==> src/rtl/afe_ro_sram_ctrl_pkg.sv <==
// afe_ro_sram_ctrl_pkg: shared types for the AFE readout SRAM controller
// Exports ctrl_state_e (IDLE/RUN/DRAIN), arb_side_e (ARB_WRITE/ARB_READ) and the arbiter reset side RR_RESET.
package afe_ro_sram_ctrl_pkg;
    typedef enum logic [1:0] {IDLE, RUN, DRAIN} ctrl_state_e;
    typedef enum logic {ARB_WRITE, ARB_READ} arb_side_e;
    localparam arb_side_e RR_RESET = ARB_READ;
endpackage

==> src/rtl/afe_ro_rr_arb2.sv <==
// afe_ro_rr_arb2: two-way round-robin arbiter, bit ARB_WRITE and bit ARB_READ
// Ports: clk_i, rst_ni (async active-low), request[1:0] in, grant[1:0] out (one-hot or zero).
module afe_ro_rr_arb2
    import afe_ro_sram_ctrl_pkg::*;
(
    input  logic       clk_i,
    input  logic       rst_ni,
    input  logic [1:0] request,
    output logic [1:0] grant
);
    arb_side_e rr_last;
    // on a contested cycle the side that did not win last time gets the port
    assign grant[ARB_WRITE] = request[ARB_WRITE] && (!request[ARB_READ] || rr_last == ARB_READ);
    assign grant[ARB_READ]  = request[ARB_READ] && (!request[ARB_WRITE] || rr_last == ARB_WRITE);
    always_ff @(posedge clk_i or negedge rst_ni)
        if (!rst_ni)
            rr_last <= RR_RESET;
        else if (&request)
            rr_last <= grant[ARB_WRITE] ? ARB_WRITE : ARB_READ;
endmodule

==> src/rtl/afe_ro_sram_ctrl.sv <==
// afe_ro_sram_ctrl: circular-buffer controller between the AFE sample stream and a single-port SRAM
// Ports: clk_i/rst_ni; cfg_en_i, cfg_clr_i, cfg_thr_i config; afe_valid_i/afe_data_i sample in;
// rd_req_i/rd_gnt_o/rd_rvalid_o/rd_rdata_o pop side; sram_cen_o/wen_o/addr_o/wdata_o/rdata_i SRAM pins;
// fill_o, empty_o, full_o, ovf_o, thr_irq_o status.
module afe_ro_sram_ctrl
    import afe_ro_sram_ctrl_pkg::*;
#(
    parameter int AFE_DATA_WIDTH = 32,
    parameter int ADDR_WIDTH     = 10
) (
    input  logic                      clk_i,
    input  logic                      rst_ni,
    input  logic                      cfg_en_i,
    input  logic                      cfg_clr_i,
    input  logic [ADDR_WIDTH:0]       cfg_thr_i,
    input  logic                      afe_valid_i,
    input  logic [AFE_DATA_WIDTH-1:0] afe_data_i,
    input  logic                      rd_req_i,
    output logic                      rd_gnt_o,
    output logic                      rd_rvalid_o,
    output logic [AFE_DATA_WIDTH-1:0] rd_rdata_o,
    output logic                      sram_cen_o,
    output logic                      sram_wen_o,
    output logic [ADDR_WIDTH-1:0]     sram_addr_o,
    output logic [AFE_DATA_WIDTH-1:0] sram_wdata_o,
    input  logic [AFE_DATA_WIDTH-1:0] sram_rdata_i,
    output logic [ADDR_WIDTH:0]       fill_o,
    output logic                      empty_o,
    output logic                      full_o,
    output logic                      ovf_o,
    output logic                      thr_irq_o
);
    localparam logic [ADDR_WIDTH:0] DEPTH = {1'b1, {ADDR_WIDTH{1'b0}}};

    ctrl_state_e               state;
    logic                      pend_vld;
    logic [AFE_DATA_WIDTH-1:0] pend_data;
    logic [ADDR_WIDTH-1:0]     wptr, rptr;
    logic [ADDR_WIDTH:0]       fill;
    logic                      ovf_q, rvalid_q, irq_q;
    logic [1:0]                grant;
    logic                      wr_gnt, rd_gnt, capture, load, irq_next;

    assign fill_o      = fill;
    assign empty_o     = fill == '0;
    assign full_o      = fill == DEPTH;
    assign ovf_o       = ovf_q;
    assign thr_irq_o   = irq_q;
    assign rd_rvalid_o = rvalid_q;
    assign rd_rdata_o  = sram_rdata_i;

    // a clear cycle masks both requests, so nothing is granted and rr_last holds
    afe_ro_rr_arb2 u_arb (
        .clk_i   (clk_i),
        .rst_ni  (rst_ni),
        .request ({rd_req_i && !empty_o, pend_vld && !full_o} & {2{!cfg_clr_i}}),
        .grant   (grant)
    );

    assign wr_gnt   = grant[ARB_WRITE];
    assign rd_gnt   = grant[ARB_READ];
    assign rd_gnt_o = rd_gnt;

    assign sram_cen_o   = !(wr_gnt || rd_gnt);
    assign sram_wen_o   = !wr_gnt;
    assign sram_addr_o  = wr_gnt ? wptr : rd_gnt ? rptr : '0;
    assign sram_wdata_o = wr_gnt ? pend_data : '0;

    // the pending slot can take a new sample in the same cycle it drains into the SRAM
    assign capture  = state == RUN && afe_valid_i && !cfg_clr_i;
    assign load     = capture && (!pend_vld || wr_gnt);
    assign irq_next = wr_gnt && cfg_thr_i != '0 && fill < cfg_thr_i && fill + 1'b1 >= cfg_thr_i;

    always_ff @(posedge clk_i or negedge rst_ni) begin
        if (!rst_ni) begin
            state     <= IDLE;
            pend_vld  <= 1'b0;
            pend_data <= '0;
            wptr      <= '0;
            rptr      <= '0;
            fill      <= '0;
            ovf_q     <= 1'b0;
            rvalid_q  <= 1'b0;
            irq_q     <= 1'b0;
        end else begin
            state    <= (state == IDLE && cfg_en_i)   ? RUN   :
                        (state == RUN && !cfg_en_i)   ? DRAIN :
                        (state == DRAIN && !pend_vld) ? IDLE  : state;
            rvalid_q <= rd_gnt;
            irq_q    <= irq_next;
            if (cfg_clr_i) begin
                wptr     <= '0;
                rptr     <= '0;
                fill     <= '0;
                pend_vld <= 1'b0;
                ovf_q    <= 1'b0;
            end else begin
                if (wr_gnt) wptr <= wptr + 1'b1;
                if (rd_gnt) rptr <= rptr + 1'b1;
                if (wr_gnt) fill <= fill + 1'b1;
                else if (rd_gnt) fill <= fill - 1'b1;
                if (load) begin
                    pend_vld  <= 1'b1;
                    pend_data <= afe_data_i;
                end else if (wr_gnt) begin
                    pend_vld <= 1'b0;
                end
                if (capture && !load) ovf_q <= 1'b1;
            end
        end
    end
endmodule

==> config.mk <==
export PLATFORM = ihp-sg13g2
export DESIGN_NAME = afe_ro_sram_ctrl
export DESIGN_NICKNAME = d
export VERILOG_FILES = /design/src/rtl/afe_ro_sram_ctrl_pkg.sv /design/src/rtl/afe_ro_rr_arb2.sv /design/src/rtl/afe_ro_sram_ctrl.sv
export SDC_FILE = /design/constraint.sdc
export NUM_CORES = 1
export LEC_CHECK = 0
export BUFFER_PORTS_ARGS = -buffer_cell sg13g2_buf_2
export CAP_MARGIN = 15
export CELL_PAD_IN_SITES_DETAIL_PLACEMENT = 2
export CELL_PAD_IN_SITES_GLOBAL_PLACEMENT = 2
export CORE_MARGIN = 22
export CORE_UTILIZATION = 32
export DETAILED_ROUTE_END_ITERATION = 16
export HOLD_SLACK_MARGIN = 0.15
export PLACE_DENSITY_LB_ADDON = 0.1
export SYNTH_ARGS = -nofsm -noshare
export SYNTH_HDL_FRONTEND = slang
export SYNTH_SLANG_ARGS = --single-unit
export TNS_END_PERCENT = 5
==> constraint.sdc <==
create_clock -name clk_i -period 2.2 [get_ports clk_i]
set_input_delay 0.33 -clock clk_i [delete_from_list [all_inputs] [get_ports clk_i]]
set_output_delay 0.33 -clock clk_i [all_outputs]
set_load 0.01 [all_outputs]
==> results of run 1 <==
==> routing by layer <==
layer   global-route usage  vias to the layer above  wire [µm]
Metal1                   -                     2010          -
Metal2               0.174                     1796      11400
Metal3              0.0947                       55       8340
Metal4             0.00193                        0        274
Metal5                   0                        -          0
==> power groups by stage <==
stage          logic, mW  registers, mW  clock network (mW)
5_1_grt             1.61           2.48                1.63
6_report            1.45           2.44                1.55
4_1_cts             1.40           2.45                1.58
2_1_floorplan       1.02           2.41                   0
3_5_place_dp        1.39           2.46                   0
3_3_place_gp        1.36           2.45                   0
==> layout by cell type (no fill, tap or decap), drive strengths merged <==
cell type | netlist | final
nand2 | 23 | 23
dfrbpq | 70 | 70
nand2b | 13 | 13
a22oi | 13 | 13
nand4 | 7 | 7
a21oi | 15 | 15
buf | 72 | 193
nand3 | 13 | 13
and3 | 7 | 7
xor2 | 17 | 17
nor3 | 12 | 12
and4 | 5 | 5
a221oi | 9 | 9
nor4 | 9 | 9
or4 | 3 | 3
or3 | 4 | 4
mux2 | 34 | 34
xnor2 | 9 | 9
and2 | 44 | 44
o21ai | 34 | 34
inv | 23 | 33
nor2 | 45 | 45
a21o | 6 | 6
nor2b | 11 | 11
nand3b | 6 | 6
or2 | 6 | 6
==> worst max path at each step <==
| stage | start | to | slack [ns] | cells after the start |
|---|---|---|---|---|
| after floorplan | fill_o[1] | sram_addr_o[3] | 0.51 | 10 |
| after global placement | cfg_clr_i | wptr[9] | 0.28 | 9 |
| after detailed placement | cfg_clr_i | wptr[9] | 0.23 | 9 |
| after CTS | fill_o[7] | sram_wdata_o[0] | 0.01 | 8 |
| after global routing | fill_o[6] | pend_data[27] | -0.05 | 12 |
| final | fill_o[6] | pend_data[27] | 0.13 | 12 |
==> repair_timing <==
| item | 4_1_cts | 5_1_grt |
|---|---|---|
| gates resized for setup | 3 | 4 |
| pin swaps | 1 | 4 |
| endpoints found under the setup margin | 11 | 21 |
| setup buffers | 0 | 15 |
| hold buffers | 0 | 0 |
==> cell type report <==
| class | instances | share of cell area |
|---|---|---|
| clock buffers | 17 | 0.0780 |
| clock inverters | 10 | 0.00566 |
| inverters | 23 | 0.0130 |
| multi-input cells | 345 | 0.388 |
| flip-flops and latches | 70 | 0.357 |
| repair buffers | 176 | 0.158 |
==> flip-flops by register name (all words and copies together) (netlist names) <==
register and count:
fill_o 11, pend_vld 1, pend_data 32, u_arb.rr_last 1, thr_irq_o 1, state 2, ovf_o 1, rptr 10
wptr 10, rd_rvalid_o 1
==> kinds of logic (layout without fill, tap and decap cells) <==
family                    after synthesis  count (layout)
and+or+nand+nor                       208             208
DFF                                    70              70
muxes                                  34              34
xor gates and xnor gates               26              26
AOI/OAI and AO/OA                      77              77
buffers and inverters                  95             226
==> worst register-to-register path, stage delays in order (launching register included) <==
cell and delay (ns):
dfrbpq_1 0.23, or4_1 0.28, buf_1 0.10, nor4_2 0.16, a21oi_2 0.11, buf_1 0.10
buf_1 0.07, buf_1 0.06, nor2_1 0.11, or3_1 0.24, buf_8 0.13, buf_2 0.15
mux2_1 0.19
==> impl_results.md, run 1 <==
* Status: finished with violations
* Failing checks: max-fanout violations
* Kind of critical path: reg2reg
* Final hold violation count at 0
* H-tree depth at 4
* CP most frequent cell: buf_1
* Startpoint types: flop
* Layout fillers at 1662
* Syn_nets at 591
* # IOs at 174
* Final nets at 714
* Share of layout cells above drive strength 1 at 0.220
* Final setup TNS at 0 ns
* Switching Power at 1.40 mW
* Via density at 6.02
* Area of placed instances at 0.00867 mm²
* CTS tree: built
* Place WS at 0.229 ns
* Routed vias at 3861
* Multi-input logic area at 0.00373 mm²
* Compound-gate portion of the synthesized area at 0.0999
* Largest family of logic cells by synthesized area: simple AND/OR/NAND/NOR gates
* Final core occ at 0.394
* Worst path cell trace: or4_1 > buf_1 > nor4_2 > a21oi_2 > buf_1 > buf_1 > buf_1 > nor2_1 > or3_1 > buf_8 > buf_2 > mux2_1
* Final WL at 20000 µm
* Pin count of the biggest net entering global routing at 17
* Initial DRC count at 184
* Register area share after synthesis at 0.429
* Synth area leader: dfrbpq_1
* Final Instance Area at 0.00961 mm²
* Hold_sp: cfg_clr_i
* Initial antenna violation count at 0
* Worst hold path depth at 2
* LEAKAGE at 966 nW
* Top cell type's share of synthesized area at 0.429
* CTS clk-pin slew, worst paths at 0.03 ns
* Final worst-path cycle share at 0.941
* Register bit count reported by yosys at 70
* Synth-to-Final Area Change at 20.3%
* Post-synthesis simple-gate area fraction at 0.243
* Worst Hold Class: in2reg
* Global-route wire length before repair at 30500 µm
* R2r startpoint: fill_o[6]
* Sequential share of power at 0.448
* R2r setup slk at 0.13 ns
* Setup ws final at 0.130 ns
* Num CTS Buffers at 17
* Post-synthesis mux area share at 0.0772
* Clock network power share at 0.286
* Worst r2r path cells at 12
* Clock latency reported for the late side of the worst-skew pair at 0.30 ns
* Post-Syn Area at 0.00799 mm²
* Worst-path maximum fanout at 8
* Worst Path Buf+Inv at 6
* Top FF cell, synth: dfrbpq_1
* Starting density of the core at 0.327
* Worst-case clock buffer depth at 2
* R2R Path End: pend_data[27]
* Max-slew headroom at the worst pin at 0.895
* Clk root buf: buf_8
* Comb pwr share at 0.266
* Die area at 0.0408 mm²
* Max frequency at 483 MHz
* Drt pass-1 iters at 4
* Hold WS at 0.219 ns
* Mapped Avg Cell Area at 15.7 µm²
* XOR/XNOR share of the synthesized area at 0.0473
* Grt ovf at 0
* Worst-Margin Slew at 0.263 ns
* Max-slew violation count at 0
* Tap Cells at 0
* Post-synth top cells: 70 x dfrbpq_1, 51 x buf_1, 44 x and2_1, 44 x nor2_1
* Clock Sinks at 70
* Unrepaired setup endpoints after global routing: true
* Post-route DRC at 0
* Power Density at 566 mW/mm²
* Placeable Area at 0.0244 mm²
* Routed Antenna Nets at 0
* Hold Crit Endpoint: pend_vld
* RePlAce Congestion at 0.535
* Post-Syn Instances at 510
* Max Cap Viol at 0
* Most common cell in the synthesized netlist: dfrbpq_1
* Storage cell area at 0.00343 mm²
* Max-fanout violation count at 1
* Top cells by area, synth: dfrbpq_1 43%, mux2_1 7.7%, and2_1 5.0%, buf_1 4.6%, nor2_1 4.0%
* Yosys warns at 1
* Count of input and output buffers at 109
* Die Span Y at 202 µm
* Cell total after placement at 599
* Final setup viols at 0
* Endpoint class of the critical path: flop
* Vias in the first global route at 4317
* Fin crit period at 2.07 ns
* Overall routing resource usage at 0.0653
* Slowest library cell on the worst path: or4_1
* Std cell rows at 41
* WP data required at 2.38 ns
* Ant. Diodes at 0
* Internal power at 4.04 mW
* Largest delay contributor family on the critical path: simple AND/OR/NAND/NOR gates
* Non-filler instance count after layout at 641
* Slowest stage delay, CP at 0.28 ns
* Hpwl dp at 15900 µm
* WP data arrival at 2.25 ns
* Wire length per cell at 31.2 µm
* Clk_skew at 0.00760 ns
* Die span in x at 202 µm
* Tot Pwr at 5.44 mW
* Yosys cell types at 33
* Switching share of power at 0.257
* Max rail drop VDD at 6.41 mV
(Power assumes the default switching activity.)
==> inputs of run 2 (changes only) <==
- CORE_ASPECT_RATIO: default -> 0.8
- CTS_BUF_LIST: default -> sg13g2_buf_8
- SKIP_CTS_REPAIR_TIMING: default -> 1
==> run 2 against run 1 <==
  * The run still ends with max-fanout violations unresolved
  * Non-clock buffer count down 14
  * Setup slack improved by 0.011 ns
  * Flip-flop and latch count unchanged
  * Maximum frequency rose by 0.52%
  * Clock skew is 0.0018 ns lower
  * Clock power down 39%
  * Combinational power fell by 7%
  * Largest power group unchanged
==> impl_results.md, run 2 (synthesis gave the netlist of run 1 again) <==
* Synth-to-Final Area Change at 14.5%
* Area of placed instances at 0.00866 mm² (-0.17%)
* Post-route DRC at 0 (unchanged)
* Clock latency reported for the late side of the worst-skew pair at 0.23 ns (-0.07 ns)
* Unrepaired setup endpoints after global routing: true
* Grt ovf at 0 (unchanged)
* Layout fillers at 1696 (+2.0%)
* Worst-path maximum fanout at 8 (unchanged)
* Sequential share of power at 0.516 (+0.068)
* Endpoint class of the critical path: output pin
* Worst Hold Class: in2reg
* Initial antenna violation count at 0 (unchanged)
* # IOs at 174 (unchanged)
* Drt pass-1 iters at 4 (unchanged)
* Die span in x at 221 µm (+9.2%)
* RePlAce Congestion at 0.516 (-3.5%)
* Num CTS Buffers at 17 (unchanged)
* Max frequency at 486 MHz (+0.52%)
* Worst path cell trace: or4_1 > or4_1 > a21oi_2 > buf_2 > buf_8 > buf_1 > and2_1 > buf_2
* Status: finished with violations
* Clk_skew at 0.00581 ns (-0.00179 ns)
* Kind of critical path: reg2out
* Setup crit start: fill_o[0]
* R2r startpoint: fill_o[0]
* Final setup viols at 0 (unchanged)
* H-tree depth at 4 (unchanged)
* Final WL at 19800 µm (-0.86%)
* Final core occ at 0.371 (-0.0227)
* Die Span Y at 185 µm (-8.3%)
* Max reg flops at 32 (unchanged)
* Commonest cells after routing, fill and taps aside: 116 x buf_2, 70 x dfrbpq_1, 45 x buf_1, 44 x nor2_1, 44 x and2_1
* Clock network power share at 0.199 (-0.087)
* Comb pwr share at 0.285 (+0.019)
* Routed vias at 3765 (-2.5%)
* Slowest library cell on the worst path: or4_1
* Power Density at 519 mW/mm² (-8.4%)
* Most common cell after layout, fill and taps aside: buf_2
* Hold_sp: cfg_clr_i
* Global-route wire length before repair at 30300 µm (-0.80%)
* Final Instance Area at 0.00914 mm² (-4.9%)
* Pin count of the biggest net entering global routing at 17 (unchanged)
* Std cell rows at 37 (-9.8%)
* Clk root buf: buf_8
* Slowest stage delay, CP at 0.34 ns (+0.06 ns)
* Tot Pwr at 4.74 mW (-13%)
* Starting density of the core at 0.324 (-0.00316)
* Initial DRC count at 104 (-43%)
* Max-slew headroom at the worst pin at 0.864 (-0.0309)
* Internal power at 3.48 mW (-14%)
* Via density at 6.00 (-0.31%)
* LEAKAGE at 1000 nW (+3.6%)
* Vias in the first global route at 4345 (+0.65%)
* Placeable Area at 0.0246 mm² (+0.97%)
* Max-fanout violation count at 1 (unchanged)
* Worst-Margin Slew at 0.340 ns (+0.0776 ns)
* Clock Sinks at 70 (unchanged)
* Max-slew violation count at 0 (unchanged)
* Count of input and output buffers at 109 (unchanged)
* Tap Cells at 0 (unchanged)
* Most flops, register: pend_data
* WP data required at 1.87 ns (-0.51 ns)
* CTS tree: built
* Wire length per cell at 31.6 µm (+1.4%)
* Switching Power at 1.26 mW (-9.5%)
* WP data arrival at 1.73 ns (-0.52 ns)
* Overall routing resource usage at 0.0655 (+0.000252)
* Max rail drop VDD at 4.76 mV (-26%)
* Final nets at 700 (-2.0%)
* Share of layout cells above drive strength 1 at 0.223 (+0.00332)
* Failing checks: max-fanout violations
* Startpoint types: flop
* Max Cap Viol at 0 (unchanged)
* Switching share of power at 0.266 (+0.00977)
* Final worst-path cycle share at 0.936 (-0.00490)
* CTS clk-pin slew, worst paths at 0.03 ns (about the same)
* Ant. Diodes at 0 (unchanged)
* Die area at 0.0409 mm² (+0.21%)
* Final hold violation count at 0 (unchanged)
* Routed Antenna Nets at 0 (unchanged)
* Hpwl dp at 16200 µm (+1.7%)
* Worst-case clock buffer depth at 2 (unchanged)
* Fin crit period at 2.06 ns (-0.0108 ns)
==> run 2: cell types whose count changed in the layout (fill, tap and decap cells not counted), sizes merged <==
| cell | previous run | this run |
|---|---|---|
| buf | 193 | 179 |
==> run 2: final cells by class <==
class                      count  area (µm²)  share of cell area
multi-input combinational    345        3730               0.408
sequential                    70        3430               0.375
timing repair buffer         162        1400               0.153
clock buffer                  17         401              0.0439
inverter                      23         125              0.0137
clock inverter                10        54.4             0.00595
==> run 2: worst max-delay path: cells and delay by family, from the launching register on <==
kind / cells / cell delay [ns]
DFF: 1 / 0.23
AOI/OAI and AO/OA: 1 / 0.12
and+or+nand+nor: 3 / 0.70
buffers and inverters: 4 / 0.46
==> run 2: final timing paths <==
path	endpoint	slack (ns)	cells after the start
worst max-delay path	sram_wdata_o[13]	0.14	8
worst min-delay path	pend_vld	0.29	2
worst max register to register	pend_data[11]	0.37	7
worst min register to register	ovf_o	0.29	2
max in group asynchronous	fill_o[5]	1.29	3
min in group asynchronous	pend_data[3]	0.34	1
==> run 2: routing by layer <==
metal,vias up,track usage,wire (µm)
Metal4,0,0.00287,139
Metal5,-,0,0
Metal1,1983,-,-
Metal3,22,0.119,9920
Metal2,1760,0.143,9760
==> run 2: per-stage QoR <==
| stage | cells | setup TNS (ns) | hold slack, ns | setup WS [ns] |
|---|---|---|---|---|
| 2_1_floorplan | 510 | 0 | 0.271 | 0.511 |
| 3_3_place_gp | 597 | 0 | 0.278 | 0.308 |
| 3_5_place_dp | 597 | 0 | 0.291 | 0.272 |
| 4_1_cts | 624 | 0 | 0.272 | 0.0314 |
| 5_1_grt | 627 | -0.0758 | 0.270 | -0.0137 |
| 6_report | 627 | 0 | 0.285 | 0.141 |
==> run 2: power groups by stage <==
stage / clock network (mW) / registers (mW) / logic, mW
after floorplan: 0 / 2.41 / 1.02
after global placement: 0 / 2.45 / 1.34
after detailed placement: 0 / 2.47 / 1.36
after CTS: 0.969 / 2.45 / 1.38
after global routing: 1.02 / 2.49 / 1.53
final: 0.942 / 2.45 / 1.35
==> inputs of run 3 (changes only) <==
--- a/config.mk
+++ b/config.mk
@@ -16,2 +16,3 @@
 export DETAILED_ROUTE_END_ITERATION = 16
+export GPL_ROUTABILITY_DRIVEN = 0
 export HOLD_SLACK_MARGIN = 0.15
==> constraint.sdc (replaced) <==
create_clock -name clk_i -period 2.2 [get_ports clk_i]
set_input_delay 0.66 -clock clk_i [delete_from_list [all_inputs] [get_ports clk_i]]
set_output_delay 0.66 -clock clk_i [all_outputs]
set_load 0.01 [all_outputs]
==> run 3 against run 2 <==
  * The flow finishes with violations (max-fanout violations, negative setup slack)
  * Wire length up 4.9%
  * Via count is 4.1% higher
  * Worst hold slack improved by 0.0057 ns
  * Power up 3.6%
  * Maximum frequency fell by 7.4%
  * Die area stayed put
  * Largest power group unchanged
  * Non-clock buffer count grew 23
  * Register-to-register slack got worse by 0.11 ns
  * Flip-flop and latch count is the same
==> impl_results.md, run 3 (synthesis gave the netlist of run 1 again) <==
* Status: finished with violations
* Failing checks: max-fanout violations, negative setup slack
* Internal power at 3.56 mW (+2.4%)
* Wire length per cell at 32.0 µm (+1.2%)
* Commonest cells after routing, fill and taps aside: 119 x buf_2, 68 x dfrbpq_1, 58 x buf_1, 44 x and2_1, 43 x nor2_1
* H-tree depth at 4 (unchanged)
* Starting density of the core at 0.324 (unchanged)
* Fin crit period at 2.22 ns (+0.164 ns)
* Synth-to-Final Area Change at 17.6%
* Endpoint class of the critical path: output pin
* Clock latency reported for the late side of the worst-skew pair at 0.23 ns (about the same)
* Final Instance Area at 0.00939 mm² (+2.7%)
* Setup ws final at -0.0231 ns (-0.164 ns)
* Die span in x at 221 µm (unchanged)
* Max-slew violation count at 0 (unchanged)
* Drt pass-1 iters at 4 (unchanged)
* Ant. Diodes at 0 (unchanged)
* Post-route DRC at 0 (unchanged)
* Clk root buf: buf_8
* Final hold violation count at 0 (unchanged)
* Switching share of power at 0.275 (+0.00829)
* WP data required at 1.54 ns (-0.33 ns)
* Tot Pwr at 4.91 mW (+3.6%)
* Final setup viols at 9 (+9)
* Via density at 6.03 (+0.41%)
* Overall routing resource usage at 0.0681 (+0.00254)
* Final core occ at 0.381 (+0.0101)
* Count of input and output buffers at 109 (unchanged)
* Final WL at 20800 µm (+4.9%)
* Switching Power at 1.35 mW (+6.8%)
* Max reg flops at 32 (unchanged)
* Setup crit start: cfg_clr_i
* Vias in the first global route at 4373 (+0.64%)
* Max Cap Viol at 0 (unchanged)
* R2r startpoint: fill_o[2]
* Worst-path maximum fanout at 8 (unchanged)
* Clk_skew at 0.00453 ns (-0.00128 ns)
* Final worst-path cycle share at 1.01 (+0.0747)
* Max-fanout violation count at 1 (unchanged)
* Tap Cells at 0 (unchanged)
* Hpwl dp at 16700 µm (+3.3%)
* Placeable Area at 0.0246 mm² (unchanged)
* Hold_sp: ovf_o
* LEAKAGE at 983 nW (-1.7%)
* Die area at 0.0409 mm² (unchanged)
* WP data arrival at 1.56 ns (-0.17 ns)
* Final nets at 723 (+3.3%)
* Std cell rows at 37 (unchanged)
* Area of placed instances at 0.00881 mm² (+1.7%)
* Routed Antenna Nets at 0 (unchanged)
* Max rail drop VDD at 7.46 mV (+57%)
* Most flops, register: pend_data
* # IOs at 174 (unchanged)
* CTS tree: built
* Pin count of the biggest net entering global routing at 17 (unchanged)
* Clock Sinks at 70 (unchanged)
* Unrepaired setup endpoints after global routing: true
* Startpoint types: primary input
* Max frequency at 450 MHz (-7.4%)
* Initial DRC count at 139 (+34%)
* Max-slew headroom at the worst pin at 0.870 (+0.00567)
* Grt ovf at 0 (unchanged)
* Routed vias at 3919 (+4.1%)
* Place WS at -0.0849 ns (-0.357 ns)
* Die Span Y at 185 µm (unchanged)
* Sequential share of power at 0.493 (-0.023)
* Clock network power share at 0.193 (-0.006)
* Kind of critical path: in2out
* Worst Hold Class: reg2reg
* Worst-case clock buffer depth at 2 (unchanged)
* Worst-Margin Slew at 0.326 ns (-0.0142 ns)
* Most common cell after layout, fill and taps aside: buf_2
* Share of layout cells above drive strength 1 at 0.235 (+0.0121)
* CTS clk-pin slew, worst paths at 0.03 ns (about the same)
* Global-route wire length before repair at 31500 µm (+3.8%)
* Initial antenna violation count at 0 (unchanged)
* Comb pwr share at 0.314 (+0.029)
* Power Density at 523 mW/mm² (+0.85%)
* Num CTS Buffers at 17 (unchanged)
-- run 3: worst paths after layout --
| check | end | slack (ns) | cells past startpoint |
|---|---|---|---|
| worst min-delay path | ovf_o | 0.29 | 2 |
| worst max-delay path | sram_wdata_o[9] | -0.02 | 8 |
| max in group asynchronous | fill_o[5] | 1.02 | 3 |
| worst min register to register | ovf_o | 0.29 | 2 |
| min in group asynchronous | rptr[8] | 0.70 | 1 |
| worst max register to register | fill_o[2] | 0.26 | 11 |
-- run 3: final cells by class --
class | instances | area [µm²]
fillers | 1717 | 15200
multi-input cells | 345 | 3730
repair buffers | 185 | 1640
clock buffers | 17 | 401
flip-flops and latches | 70 | 3430
inverters | 23 | 125
clock inverters | 10 | 54.4
-- run 3: power by group through the flow --
stage	Clock [mW]	Combinational [mW]	Sequential (mW)
6_report	0.948	1.54	2.42
5_1_grt	1.02	1.72	2.46
4_1_cts	0.970	1.49	2.43
3_5_place_dp	0	1.48	2.45
3_3_place_gp	0	1.44	2.44
2_1_floorplan	0	1.02	2.41
-- run 3: metal layers --
layer	wire (µm)	track usage
Metal2	10600	0.157
Metal5	0	0
Metal4	101	0.000551
Metal3	10100	0.119
-- run 3: worst max-delay path: stages --
cell and delay [ns]:
buf_2 0.06, nand2b_1 0.11, or4_1 0.20, a21oi_2 0.10, buf_8 0.11, buf_4 0.10
and2_1 0.10, buf_2 0.10
-- run 3: stage by stage --
step / cells / TNS, ns / hold WS (ns)
after CTS: 637 / -1.63 / 0.296
after global placement: 610 / -0.187 / 0.276
after detailed placement: 610 / -1.10 / 0.281
after floorplan: 510 / 0 / 0.271
after global routing: 650 / -2.82 / 0.323
final: 650 / -0.0763 / 0.291
